## src/rtl/ppu_pkg.sv

```systemverilog
// Shared background-fetch definitions: state encoding, VRAM map, ctrl bits, line geometry.
// Latency: n/a (constants and pure combinational helpers only).
// Backpressure: n/a.
//
// Contents: fetch_state_e, VRAM base constants, ppu_ctrl bit positions,
// line geometry, and address / attribute helper functions.
package ppu_pkg;

   typedef enum logic [1:0] {
      FS_IDLE     = 2'd0,
      FS_PREFETCH = 2'd1,
      FS_RUN      = 2'd2,
      FS_DONE     = 2'd3
   } fetch_state_e;

   localparam logic [15:0] NT_BASE   = 16'h2000;
   localparam logic [9:0]  AT_OFFSET = 10'h3C0;

   localparam int CTRL1_BG_TABLE = 4;
   localparam int CTRL2_SHOW_BG  = 3;
   localparam int CTRL2_BG_LEFT  = 1;

   localparam int PIXELS_PER_LINE = 256;
   localparam int TILES_FETCHED   = 34;
   localparam int CYCLES_PER_TILE = 8;
   // Two tiles are prefetched before the first pixel leaves.
   localparam int PIXEL_START     = 2 * CYCLES_PER_TILE;

   // Name-table byte for column tx of the row containing scanline y.
   function automatic logic [15:0] nt_addr(input logic [1:0] nt,
                                           input logic [7:0] y,
                                           input logic [4:0] tx);
      return NT_BASE | {4'd0, nt, 10'd0} | {6'd0, y[7:3], 5'd0} | {11'd0, tx};
   endfunction

   // Attribute byte covering a 4x4-tile block.
   function automatic logic [15:0] at_addr(input logic [1:0] nt,
                                           input logic [7:0] y,
                                           input logic [4:0] tx);
      return NT_BASE | {6'd0, AT_OFFSET} | {4'd0, nt, 10'd0}
           | {10'd0, y[7:5], 3'd0} | {13'd0, tx[4:2]};
   endfunction

   // Pattern plane byte; hi selects the high plane (8 bytes above low).
   function automatic logic [15:0] pt_addr(input logic       pt,
                                           input logic [7:0] tile,
                                           input logic [2:0] row,
                                           input logic       hi);
      return {3'd0, pt, tile, hi, row};
   endfunction

   // Pick the 2-bit palette quadrant for this tile out of the attribute byte.
   function automatic logic [1:0] attr_pick(input logic [7:0] at,
                                            input logic       y4,
                                            input logic       tx1);
      logic [7:0] s;
      s = at >> {y4, tx1, 1'b0};
      return s[1:0];
   endfunction

endpackage

```

## src/rtl/ppu_bg_fetch_if.sv

```systemverilog
// VRAM read port between the background fetcher and mem_ctrl.
// Latency: data is valid the cycle after the address is presented.
// Backpressure: none; the port accepts one read address every cycle.
//
// Signals: vram_ppu_addr (16, fetcher -> memory), vram_ppu_data (8, memory -> fetcher).
// Modports: master = fetcher, slave = memory controller.
interface ppu_bg_fetch_if;
   logic [15:0] vram_ppu_addr;
   logic [7:0]  vram_ppu_data;

   modport master (output vram_ppu_addr, input vram_ppu_data);
   modport slave  (input vram_ppu_addr, output vram_ppu_data);
endinterface

```

## src/rtl/ppu_bg_shifter.sv

```systemverilog
// Background pattern/attribute shifters producing one 4-bit pixel per shift.
// Latency: pixel is combinational from the shifter heads; tile data reaches the head 8 shifts after load.
// Backpressure: none; shifts whenever shift_en is high.
//
// Ports: clk, rst (sync, active high), clear (restart line), shift_en, load,
// pat_lo/pat_hi (8, new tile planes), attr (2, new tile palette),
// pixel (4, {attr, hi, lo} of the current head bit).
module ppu_bg_shifter
   import ppu_pkg::*;
(
   input  logic       clk,
   input  logic       rst,
   input  logic       clear,
   input  logic       shift_en,
   input  logic       load,
   input  logic [7:0] pat_lo,
   input  logic [7:0] pat_hi,
   input  logic [1:0] attr,
   output logic [3:0] pixel
);

   logic [15:0] sh_lo;
   logic [15:0] sh_hi;
   logic [1:0]  attr_cur;
   logic [1:0]  attr_nxt;

   always_ff @(posedge clk) begin
      if (rst || clear) begin
         sh_lo    <= 16'd0;
         sh_hi    <= 16'd0;
         attr_cur <= 2'd0;
         attr_nxt <= 2'd0;
      end else if (load) begin
         // Load and shift on the same edge: the new tile lands in [8:1] so
         // that after the 7 following shifts its MSB sits at bit 15, exactly
         // when the last pixel of the previous tile has left.
         sh_lo    <= {sh_lo[14:8], pat_lo, 1'b0};
         sh_hi    <= {sh_hi[14:8], pat_hi, 1'b0};
         attr_cur <= attr_nxt;
         attr_nxt <= attr;
      end else if (shift_en) begin
         sh_lo <= {sh_lo[14:0], 1'b0};
         sh_hi <= {sh_hi[14:0], 1'b0};
      end
   end

   // The load edge is also the edge that emits the first pixel of the tile
   // loaded one reload earlier, whose attribute is still in attr_nxt.
   assign pixel = {(load ? attr_nxt : attr_cur), sh_hi[15], sh_lo[15]};

endmodule

```

## src/rtl/ppu_bg_fetch.sv

```systemverilog
// Background tile fetcher: 34 tile fetches over VRAM, 256 palette indices per scanline.
// Latency: first pixel 16 cycles after line_start; line_done 272 cycles after line_start.
// Backpressure: none; VRAM answers every read the next cycle, pixels stream unthrottled.
//
// Ports: clk, rst (sync, active high), ppu_ctrl1/ppu_ctrl2 (latched per line),
// line_start/line_y (begin a scanline), vram (ppu_bg_fetch_if.master),
// bg_pixel (4), pixel_valid, busy, line_done. All outputs registered.
// Build option: BG_LEFT_CLIP_EN enables ppu_ctrl2[1] left-8-pixel blanking.
module ppu_bg_fetch
   import ppu_pkg::*;
(
   input  logic           clk,
   input  logic           rst,
   input  logic [7:0]     ppu_ctrl1,
   input  logic [7:0]     ppu_ctrl2,
   input  logic           line_start,
   input  logic [7:0]     line_y,
   ppu_bg_fetch_if.master vram,
   output logic [3:0]     bg_pixel,
   output logic           pixel_valid,
   output logic           busy,
   output logic           line_done
);

   localparam logic [1:0] ST_IDLE     = FS_IDLE;
   localparam logic [1:0] ST_PREFETCH = FS_PREFETCH;
   localparam logic [1:0] ST_RUN      = FS_RUN;
   localparam logic [1:0] ST_DONE     = FS_DONE;

   localparam logic [8:0] LAST_CYC  = 9'(TILES_FETCHED * CYCLES_PER_TILE - 1);
   localparam logic [8:0] RUN_CYC   = 9'(PIXEL_START);
   // Edges on which a pixel is registered for the following cycle.
   localparam logic [8:0] PIX_FIRST = 9'(PIXEL_START - 1);
   localparam logic [8:0] PIX_LAST  = 9'(PIXEL_START + PIXELS_PER_LINE - 2);

   logic [1:0]  state;
   logic [8:0]  cyc;
   logic [8:0]  nxt;
   logic [7:0]  y_l;
   logic [1:0]  nt_l;
   logic        pt_l;
   logic        show_l;
   logic [7:0]  nt_byte;
   logic [7:0]  pt_lo;
   logic [1:0]  at_bits;
   logic [15:0] addr_q;
   logic [15:0] addr_nxt;
   logic        last_cyc;
   logic        in_pix;
   logic        clip;
   logic        sh_load;
   logic [3:0]  sh_pixel;

   assign nxt      = cyc + 9'd1;
   assign last_cyc = (cyc == LAST_CYC);
   assign in_pix   = (cyc >= PIX_FIRST) && (cyc <= PIX_LAST);
   // Last data byte of every tile arrives on phase 7; it is fed straight in.
   assign sh_load  = busy && (cyc[2:0] == 3'd7);

   assign vram.vram_ppu_addr = addr_q;

`ifdef BG_LEFT_CLIP_EN
   localparam logic [8:0] CLIP_END = 9'(PIXEL_START - 1 + 8);
   logic left_l;
   logic unused_ctrl;
   assign clip        = !left_l && (cyc < CLIP_END);
   assign unused_ctrl = ^{ppu_ctrl1[7:5], ppu_ctrl1[3:2], ppu_ctrl2[7:4],
                          ppu_ctrl2[2], ppu_ctrl2[0]};
`else
   logic unused_ctrl;
   assign clip        = 1'b0;
   assign unused_ctrl = ^{ppu_ctrl1[7:5], ppu_ctrl1[3:2], ppu_ctrl2[7:4],
                          ppu_ctrl2[2:0]};
`endif

   // Address for the next cycle; odd phases simply hold the last address.
   // Tiles 32 and 33 wrap onto columns 0 and 1 through nxt[7:3].
   always_comb begin
      addr_nxt = addr_q;
      case (nxt[2:0])
         3'd0:    addr_nxt = nt_addr(nt_l, y_l, nxt[7:3]);
         3'd2:    addr_nxt = at_addr(nt_l, y_l, nxt[7:3]);
         3'd4:    addr_nxt = pt_addr(pt_l, nt_byte, y_l[2:0], 1'b0);
         3'd6:    addr_nxt = pt_addr(pt_l, nt_byte, y_l[2:0], 1'b1);
         default: addr_nxt = addr_q;
      endcase
   end

   always_ff @(posedge clk) begin
      if (rst) begin
         state       <= ST_IDLE;
         cyc         <= 9'd0;
         y_l         <= 8'd0;
         nt_l        <= 2'd0;
         pt_l        <= 1'b0;
         show_l      <= 1'b0;
         nt_byte     <= 8'd0;
         pt_lo       <= 8'd0;
         at_bits     <= 2'd0;
         addr_q      <= 16'h0000;
         bg_pixel    <= 4'd0;
         pixel_valid <= 1'b0;
         busy        <= 1'b0;
         line_done   <= 1'b0;
      end else if (line_start) begin
         // Also the abort path: whatever line was running is dropped silently.
         state       <= ST_PREFETCH;
         cyc         <= 9'd0;
         y_l         <= line_y;
         nt_l        <= ppu_ctrl1[1:0];
         pt_l        <= ppu_ctrl1[CTRL1_BG_TABLE];
         show_l      <= ppu_ctrl2[CTRL2_SHOW_BG];
         addr_q      <= nt_addr(ppu_ctrl1[1:0], line_y, 5'd0);
         bg_pixel    <= 4'd0;
         pixel_valid <= 1'b0;
         busy        <= 1'b1;
         line_done   <= 1'b0;
      end else begin
         case (state)
            ST_PREFETCH, ST_RUN: begin
               case (cyc[2:0])
                  3'd1:    nt_byte <= vram.vram_ppu_data;
                  3'd3:    at_bits <= attr_pick(vram.vram_ppu_data, y_l[4], cyc[4]);
                  3'd5:    pt_lo   <= vram.vram_ppu_data;
                  default: ;
               endcase
               if (last_cyc) begin
                  state       <= ST_DONE;
                  addr_q      <= 16'h0000;
                  bg_pixel    <= 4'd0;
                  pixel_valid <= 1'b0;
                  busy        <= 1'b0;
                  line_done   <= 1'b1;
               end else begin
                  cyc         <= nxt;
                  addr_q      <= addr_nxt;
                  pixel_valid <= in_pix;
                  bg_pixel    <= (in_pix && show_l && !clip) ? sh_pixel : 4'd0;
                  if (nxt == RUN_CYC) state <= ST_RUN;
               end
            end
            ST_DONE: begin
               state     <= ST_IDLE;
               line_done <= 1'b0;
            end
            default: begin
               state <= ST_IDLE;
            end
         endcase
      end
   end

`ifdef BG_LEFT_CLIP_EN
   always_ff @(posedge clk) begin
      if (rst) begin
         left_l <= 1'b0;
      end else if (line_start) begin
         left_l <= ppu_ctrl2[CTRL2_BG_LEFT];
      end
   end
`endif

   ppu_bg_shifter u_shifter (
      .clk      (clk),
      .rst      (rst),
      .clear    (line_start),
      .shift_en (busy),
      .load     (sh_load),
      .pat_lo   (pt_lo),
      .pat_hi   (vram.vram_ppu_data),
      .attr     (at_bits),
      .pixel    (sh_pixel)
   );

endmodule

```

## src/flat_wrapper.sv

```systemverilog
// flat-port wrapper written by rule: the top's interface ports become plain ports
module ppu_bg_fetch_flat import ppu_pkg::*;
  (clk, rst, ppu_ctrl1, ppu_ctrl2, line_start, line_y, bg_pixel, pixel_valid, busy, line_done, vram_vram_ppu_addr, vram_vram_ppu_data);
  ppu_bg_fetch_if vram_i ();
  input  logic clk;
  input  logic rst;
  input  logic [7:0] ppu_ctrl1;
  input  logic [7:0] ppu_ctrl2;
  input  logic line_start;
  input  logic [7:0] line_y;
  output logic [3:0] bg_pixel;
  output logic pixel_valid;
  output logic busy;
  output logic line_done;
  output wire logic [$bits(vram_i.vram_ppu_addr)-1:0] vram_vram_ppu_addr;
  input wire logic [$bits(vram_i.vram_ppu_data)-1:0] vram_vram_ppu_data;
  assign vram_vram_ppu_addr = vram_i.vram_ppu_addr;
  assign vram_i.vram_ppu_data = vram_vram_ppu_data;
  ppu_bg_fetch u_core (.clk(clk), .rst(rst), .ppu_ctrl1(ppu_ctrl1), .ppu_ctrl2(ppu_ctrl2), .line_start(line_start), .line_y(line_y), .vram(vram_i), .bg_pixel(bg_pixel), .pixel_valid(pixel_valid), .busy(busy), .line_done(line_done));
endmodule
```

## config.mk

```make
export PLATFORM = asap7
export DESIGN_NAME = ppu_bg_fetch_flat
export DESIGN_NICKNAME = d
export VERILOG_FILES = /design/src/rtl/ppu_pkg.sv /design/src/rtl/ppu_bg_fetch_if.sv /design/src/rtl/ppu_bg_shifter.sv /design/src/rtl/ppu_bg_fetch.sv /design/src/flat_wrapper.sv
export SDC_FILE = /design/constraint.sdc
export NUM_CORES = 1
export LEC_CHECK = 0
export BUFFER_PORTS_ARGS = -buffer_cell BUFx2_ASAP7_75t_R
export CELL_PAD_IN_SITES_DETAIL_PLACEMENT = 1
export CELL_PAD_IN_SITES_GLOBAL_PLACEMENT = 1
export CORE_ASPECT_RATIO = 1.4
export CORE_MARGIN = 1.5
export CORE_UTILIZATION = 42
export CORNER = WC
export DETAILED_ROUTE_END_ITERATION = 7
export PLACE_DENSITY = 0.75
export SYNTH_ARGS = -nofsm -noshare
export SYNTH_HDL_FRONTEND = slang
export SYNTH_SLANG_ARGS = --single-unit
```

## constraint.sdc

```tcl
# times in ps, capacitances in fF
create_clock -name clk -period 400 [get_ports clk]
set_input_delay 20 -clock clk [delete_from_list [all_inputs] [get_ports clk]]
set_output_delay 20 -clock clk [all_outputs]
set_load 5 [all_outputs]
```

==> results of run 1 <==
logic make-up (layout without fill, tap and decap cells):
group	count (synthesis)	count (layout)	synth area share [%]
AOI/OAI and AO/OA	143	143	23.1
DFF	96	96	39.4
buffers and inverters	158	211	15.5
and+or+nand+nor	159	159	20.1
other	1	2	0.0616
xor gates and xnor gates	8	8	1.83
Yosys cell counts, drive strengths merged:
cell type / instances
OR4: 7
AND2: 24
AOI211: 4
NOR2: 21
OA21: 23
OR3: 15
AOI21: 6
AO33: 1
NOR3: 1
OA211: 65
AND3: 11
BUF: 94
OAI21: 4
TIELO: 1
AO21: 24
NAND2: 69
XNOR2: 4
XOR2: 4
DFFHQN: 96
OAI22: 1
AO32: 5
INV: 64
OA22: 3
AOI221: 2
AND4: 2
AO221: 4
OA222: 1
OR2: 9
state kept, by name, summed over array words and instances (netlist names):
| signal | flops |
|---|---|
| u_core.at_bits | 2 |
| u_core.bg_pixel | 4 |
| u_core.busy | 1 |
| u_core.cyc | 9 |
| u_core.line_done | 1 |
| u_core.nt_byte | 8 |
| u_core.nt_l | 2 |
| u_core.pixel_valid | 1 |
| u_core.pt_l | 1 |
| u_core.pt_lo | 8 |
| u_core.show_l | 1 |
| u_core.state | 2 |
| u_core.u_shifter.attr_cur | 2 |
| u_core.u_shifter.attr_nxt | 2 |
| u_core.u_shifter.sh_hi | 15 |
| u_core.u_shifter.sh_lo | 15 |
| u_core.vram.vram_ppu_addr | 14 |
| u_core.y_l | 8 |
repair_timing:
action / in CTS / in global routing
resized for setup: 4 / 5
pin swaps: 0 / 4
hold endpoints to repair: 39 / 4
setup buffers: 2 / 11
hold buffers: 37 / 4
setup endpoints to repair: 26 / 20
final cells by class:
type / count / area, um^2 / area share [%]
Clock inverter: 3 / 0.510 / 0.646
Inverter: 64 / 2.81 / 3.56
Multi-Input combinational cell: 310 / 32.2 / 40.8
Tap cell: 112 / 3.27 / 4.13
Clock buffer: 12 / 2.00 / 2.53
Timing Repair Buffer: 132 / 10.1 / 12.8
Sequential cell: 96 / 28.0 / 35.4
Tie cell: 2 / 0.0875 / 0.111
stage by stage:
step	cell area [um^2]	utilization [%]
after global placement	72.2	43.6
after CTS	77.7	46.9
after global routing	79.0	47.7
final	79.0	47.7
after floorplan	71.3	-
after detailed placement	72.2	43.6
worst paths after layout:
path / start / endpoint / slack (ps) / depth (start not counted)
setup / recovery: u_core.cyc[2] / u_core.cyc[7] / 4 / 5
hold / removal: rst / u_core.busy / 5 / 4
setup reg to reg: u_core.cyc[2] / u_core.cyc[7] / 4 / 5
hold reg to reg: u_core.vram.vram_ppu_addr[11] / u_core.vram.vram_ppu_addr[11] / 86 / 1
layer usage:
| layer | routed length (um) | vias up | global-route usage (%) |
|---|---|---|---|
| M7 | 0 | - | 0 |
| M6 | 0 | 0 | 0 |
| M5 | 38 | 0 | 2.04 |
| M4 | 80 | 35 | 1.57 |
| M3 | 816 | 170 | 15.6 |
| M2 | 509 | 2633 | 12.5 |
| M1 | - | 1922 | - |
worst max-delay path, delay by kind of cell, from the launching register on:
family           cells  cell delay (ps)
XOR/XNOR             1               49
flip-flops           1              101
AND/OR/NAND/NOR      4              230
power breakdown:
part           switching (mW)  total (mW)  internal, mW
Sequential            0.00374       0.232         0.228
Combinational          0.0247      0.0465        0.0211
Clock                  0.0784       0.162        0.0831
==> flow_summary.json, run 1 <==
{
  "status": "finished, final reports clean",
  "grt.overflow.total": 0,
  "synth_top_cell_by_area": "DFFHQNx1",
  "finClkSkew_ps": 7.77,
  "total_power_mw": 0.440,
  "cp-end-kind": "flop",
  "ys_ff_latch": 96,
  "p_per_area_nw_per_um2": 5560,
  "final_nets": 650,
  "io_buffers": 43,
  "synth.area.top_cells": "DFFHQNx1 39%, OA211x2 11%, NAND2x1 8.4%",
  "finalMaxSlewViolations": 0,
  "seq_area_frac_synth_pct": 39.4,
  "hold_viol": 0,
  "num_rows": 56,
  "wl_per_cell_um": 1.98,
  "grt_max_degree": 34,
  "crit_required_ps": 483,
  "fp.dieH_um": 18.4,
  "drive_gt1_share_pct": 46.7,
  "hpwlAfterDp_mm": 1.02,
  "final.min_clock_period_ps": 396,
  "cp_max_fo": 4,
  "netlist-cell-type-count": 33,
  "n_fill_cell": 1108,
  "pin_count": 58,
  "setup_viol": 0,
  "ir_drop_v": 0.00205,
  "synth_area_per_cell_um2": 0.126,
  "cts_tree": "built",
  "grt_pass1_wl_mm": 2.25,
  "tightest_slew_ps": 240,
  "drc": 0,
  "grt.total_usage_pct": 6.63,
  "start_util_pct": 42.8,
  "stdcell_count": 731,
  "cpMaxStageDelayCell": "DFFHQNx1",
  "dp.cells": 662,
  "cts_max_level": 3,
  "critPathLaunchType": "flop",
  "fp.dieArea_um2": 257,
  "cts_buffers": 9,
  "clock_latency_ps": 98,
  "clock_sinks": 96,
  "cts_buffer_depth": 2,
  "arrival_ps": 478,
  "min-delay-path-class": "input pin to flop",
  "final_cell_mix": "118 x BUFx2, 95 x DFFHQNx1, 67 x NAND2x1",
  "final_common_cell": "BUFx2",
  "core_area_um2": 166,
  "root_buffer": "BUFx4",
  "place_ws_ps": -5.12,
  "grt_pass1_vias": 4753,
  "die_w_um": 14.0,
  "ant_nets": 0,
  "holdWs_ps": 5.12,
  "cp_slowest_stage_delay_ps": 101,
  "p_leak_nw": 1040,
  "viasPerCell": 6.51,
  "crit_top_cell": "OR4x1",
  "drv_cap": 0,
  "first_pass_iters": 4,
  "fin_ws_ps": 4.19,
  "fmax_mhz": 2530,
  "drt_wl_total_mm": 1.44,
  "gp_congestion": 0.503,
  "rsz0062_at_grt": "true",
  "path_clk_slew_ps": 45,
  "vias": 4760,
  "fin_setup_tns_ps": 0,
  "slew_headroom_pct": 25.1,
  "synthesis.area_um2": 71.0,
  "synthCells": 565,
  "synth_top_area_share_pct": 39.4,
  "crit_type": "flop to flop",
  "drt_iter0_drc": 64,
  "ys_warn_count": 1,
  "cp_cell_sequence": "OR4x1 > OR4x1 > OR3x1 > XOR2x2 > AND2x2",
  "syn2layout_area_growth_pct": 11.3,
  "diodes": 0,
  "final.period_utilization_pct": 99.0
}
Note: power is estimated with default switching activity, not from simulation.
==> inputs of run 2 (changes only) <==
- CORE_UTILIZATION: 42 -> 47
- PLACE_DENSITY: 0.75 -> 0.79
- clock period: 400 -> 417 ps (I/O delays scaled with it)
==> run 2 against run 1 <==
Net effect:
- flip-flop and latch count stayed put
- via count is 0.65% lower
- register-to-register slack hardly changed
- worst setup slack better by 1.3 ps
- cell count is 3.1% lower
- critical path type unchanged
- largest cell class unchanged
- largest power group unchanged
==> flow_summary.json, run 2 (synthesized netlist as in run 1, its figures left out) <==
{
  "status": "finished, final reports clean",
  "syn2layout_area_growth_pct": 7.76,
  "clock_latency_ps": 96,
  "drc": 0,
  "die_w_um": 13.4,
  "slew_headroom_pct": 25.9,
  "p_leak_nw": 994,
  "grt.total_usage_pct": 7.31,
  "pin_count": 58,
  "hold_viol": 0,
  "vias": 4729,
  "n_fill_cell": 1055,
  "final_nets": 633,
  "clkPwrFrac_pct": 32.0,
  "root_buffer": "BUFx4",
  "cpMaxStageDelayCell": "DFFHQNx1",
  "cts_buffers": 9,
  "drive_gt1_share_pct": 44.7,
  "path_clk_slew_ps": 43,
  "grt_pass1_vias": 4705,
  "cp_max_fo": 4,
  "gp_congestion": 0.530,
  "p_switching_mw": 0.0988,
  "ir_drop_v": 0.00160,
  "drv_cap": 0,
  "drt_iter0_drc": 123,
  "dp.cells": 654,
  "tightest_slew_ps": 237,
  "clock_sinks": 96,
  "min-delay-path-class": "input pin to flop",
  "cts_buffer_depth": 2,
  "grt_pass1_wl_mm": 2.26,
  "multiInputGateArea_um2": 32.0,
  "intPower_mw": 0.290,
  "cp_cell_sequence": "OR4x1 > OR4x1 > OR3x1 > XOR2x2 > AND2x2",
  "start_util_pct": 47.9,
  "cts_max_level": 3,
  "num_rows": 53,
  "ant_nets": 0,
  "p_per_area_nw_per_um2": 5100,
  "crit_required_ps": 493,
  "crit_top_cell": "OR4x1",
  "stdcell_count": 708,
  "final_core_util_pct": 51.6,
  "viasPerCell": 6.68,
  "wl_m2_um": 494,
  "power_frac_seq_pct": 56.9,
  "drt_wl_total_mm": 1.39,
  "cp_slowest_stage_delay_ps": 110,
  "fp.dieArea_um2": 235,
  "m4_length_um": 71,
  "fmax_mhz": 2430,
  "diodes": 0,
  "core_area_um2": 148,
  "finClkSkew_ps": 6.91,
  "final.min_clock_period_ps": 411,
  "finalMaxSlewViolations": 0,
  "first_pass_iters": 4,
  "rsz0062_at_grt": "true",
  "critPathLaunchType": "flop",
  "wl_per_cell_um": 1.96,
  "cp_num_buf_inv": 0,
  "swShare_pct": 25.3,
  "io_buffers": 43,
  "grt_max_degree": 34,
  "hpwlAfterDp_mm": 1.00,
  "seq_area_um2": 28.0,
  "setup_viol": 0,
  "arrival_ps": 488,
  "crit_type": "flop to flop",
  "path_delay_family": "simple AND/OR/NAND/NOR gates",
  "cts_tree": "built",
  "fp.dieH_um": 17.5,
  "combinationalPowerShare_pct": 11.0,
  "wl_m3_um": 782,
  "final_cell_mix": "108 x BUFx2, 95 x DFFHQNx1, 67 x NAND2x1",
  "final.period_utilization_pct": 98.7,
  "grt.overflow.total": 0,
  "cp-end-kind": "flop",
  "final_common_cell": "BUFx2"
}
[run 2: tightest hold or removal path, delay by kind of cell]
| kind | cells | cell delay (ps) |
|---|---|---|
| AO/OA/AOI/OAI | 1 | 28 |
| AND/OR/NAND/NOR | 2 | 28 |
| buffers and inverters | 2 | 50 |
[run 2: layer usage]
| metal | GRT usage (%) | vias to the layer above | share of wire, % |
|---|---|---|---|
| M1 | - | 1888 | - |
| M2 | 13.9 | 2630 | 36 |
| M3 | 17.3 | 167 | 56 |
| M4 | 1.75 | 44 | 5.1 |
| M5 | 2.07 | 0 | 2.8 |
| M6 | 0 | 0 | 0 |
| M7 | 0 | - | 0 |
[run 2: final cells by class]
type	count	area share [%]
inverters	64	3.68
flip-flops and latches	96	36.6
tie cells	2	0.114
clock buffers	12	1.89
well taps	106	4.04
multi-input cells	310	41.9
clock inverters	3	0.362
repair buffers	115	11.4
[run 2: path summary, 6_finish.rpt]
kind              cells past startpoint              to  slack (ps)      startpoint
hold reg to reg                       1  u_core.nt_l[0]          89  u_core.nt_l[0]
setup / recovery                      5   u_core.cyc[7]           6   u_core.cyc[0]
setup reg to reg                      5   u_core.cyc[7]           6   u_core.cyc[0]
hold / removal                        5   u_core.y_l[4]           3       line_y[4]
[run 2: power groups by stage]
| stage | Clock, mW | Combinational, mW | Sequential (mW) |
|---|---|---|---|
| 3_5_place_dp | 0 | 0.0385 | 0.231 |
| 3_3_place_gp | 0 | 0.0379 | 0.231 |
| 6_report | 0.125 | 0.0431 | 0.222 |
| 2_1_floorplan | 0 | 0.0333 | 0.231 |
| 4_1_cts | 0.126 | 0.0426 | 0.222 |
| 5_1_grt | 0.132 | 0.0452 | 0.222 |
[run 2: per-stage QoR]
step	power (mW)	area (um^2)	setup WS (ps)	TNS, ps	hold WS [ps]
global placement	0.269	71.9	10.2	0	62.8
detailed placement	0.270	71.9	7.02	0	63.7
floorplan	0.264	71.3	-10.6	-28.8	33.2
CTS	0.390	76.0	2.76	0	2.01
global route	0.399	76.5	-4.48	-4.52	-0.747
finish	0.390	76.5	5.52	0	3.26
[run 2: timing repair]
item | 4_1_cts | 5_1_grt
pin swaps | 0 | 5
hold buffers | 32 | 3
setup buffers | 1 | 3
gates resized for setup | 0 | 2
cloned | 0 | 0
setup endpoints to repair | 1 | 13
endpoints found under the hold margin | 36 | 4
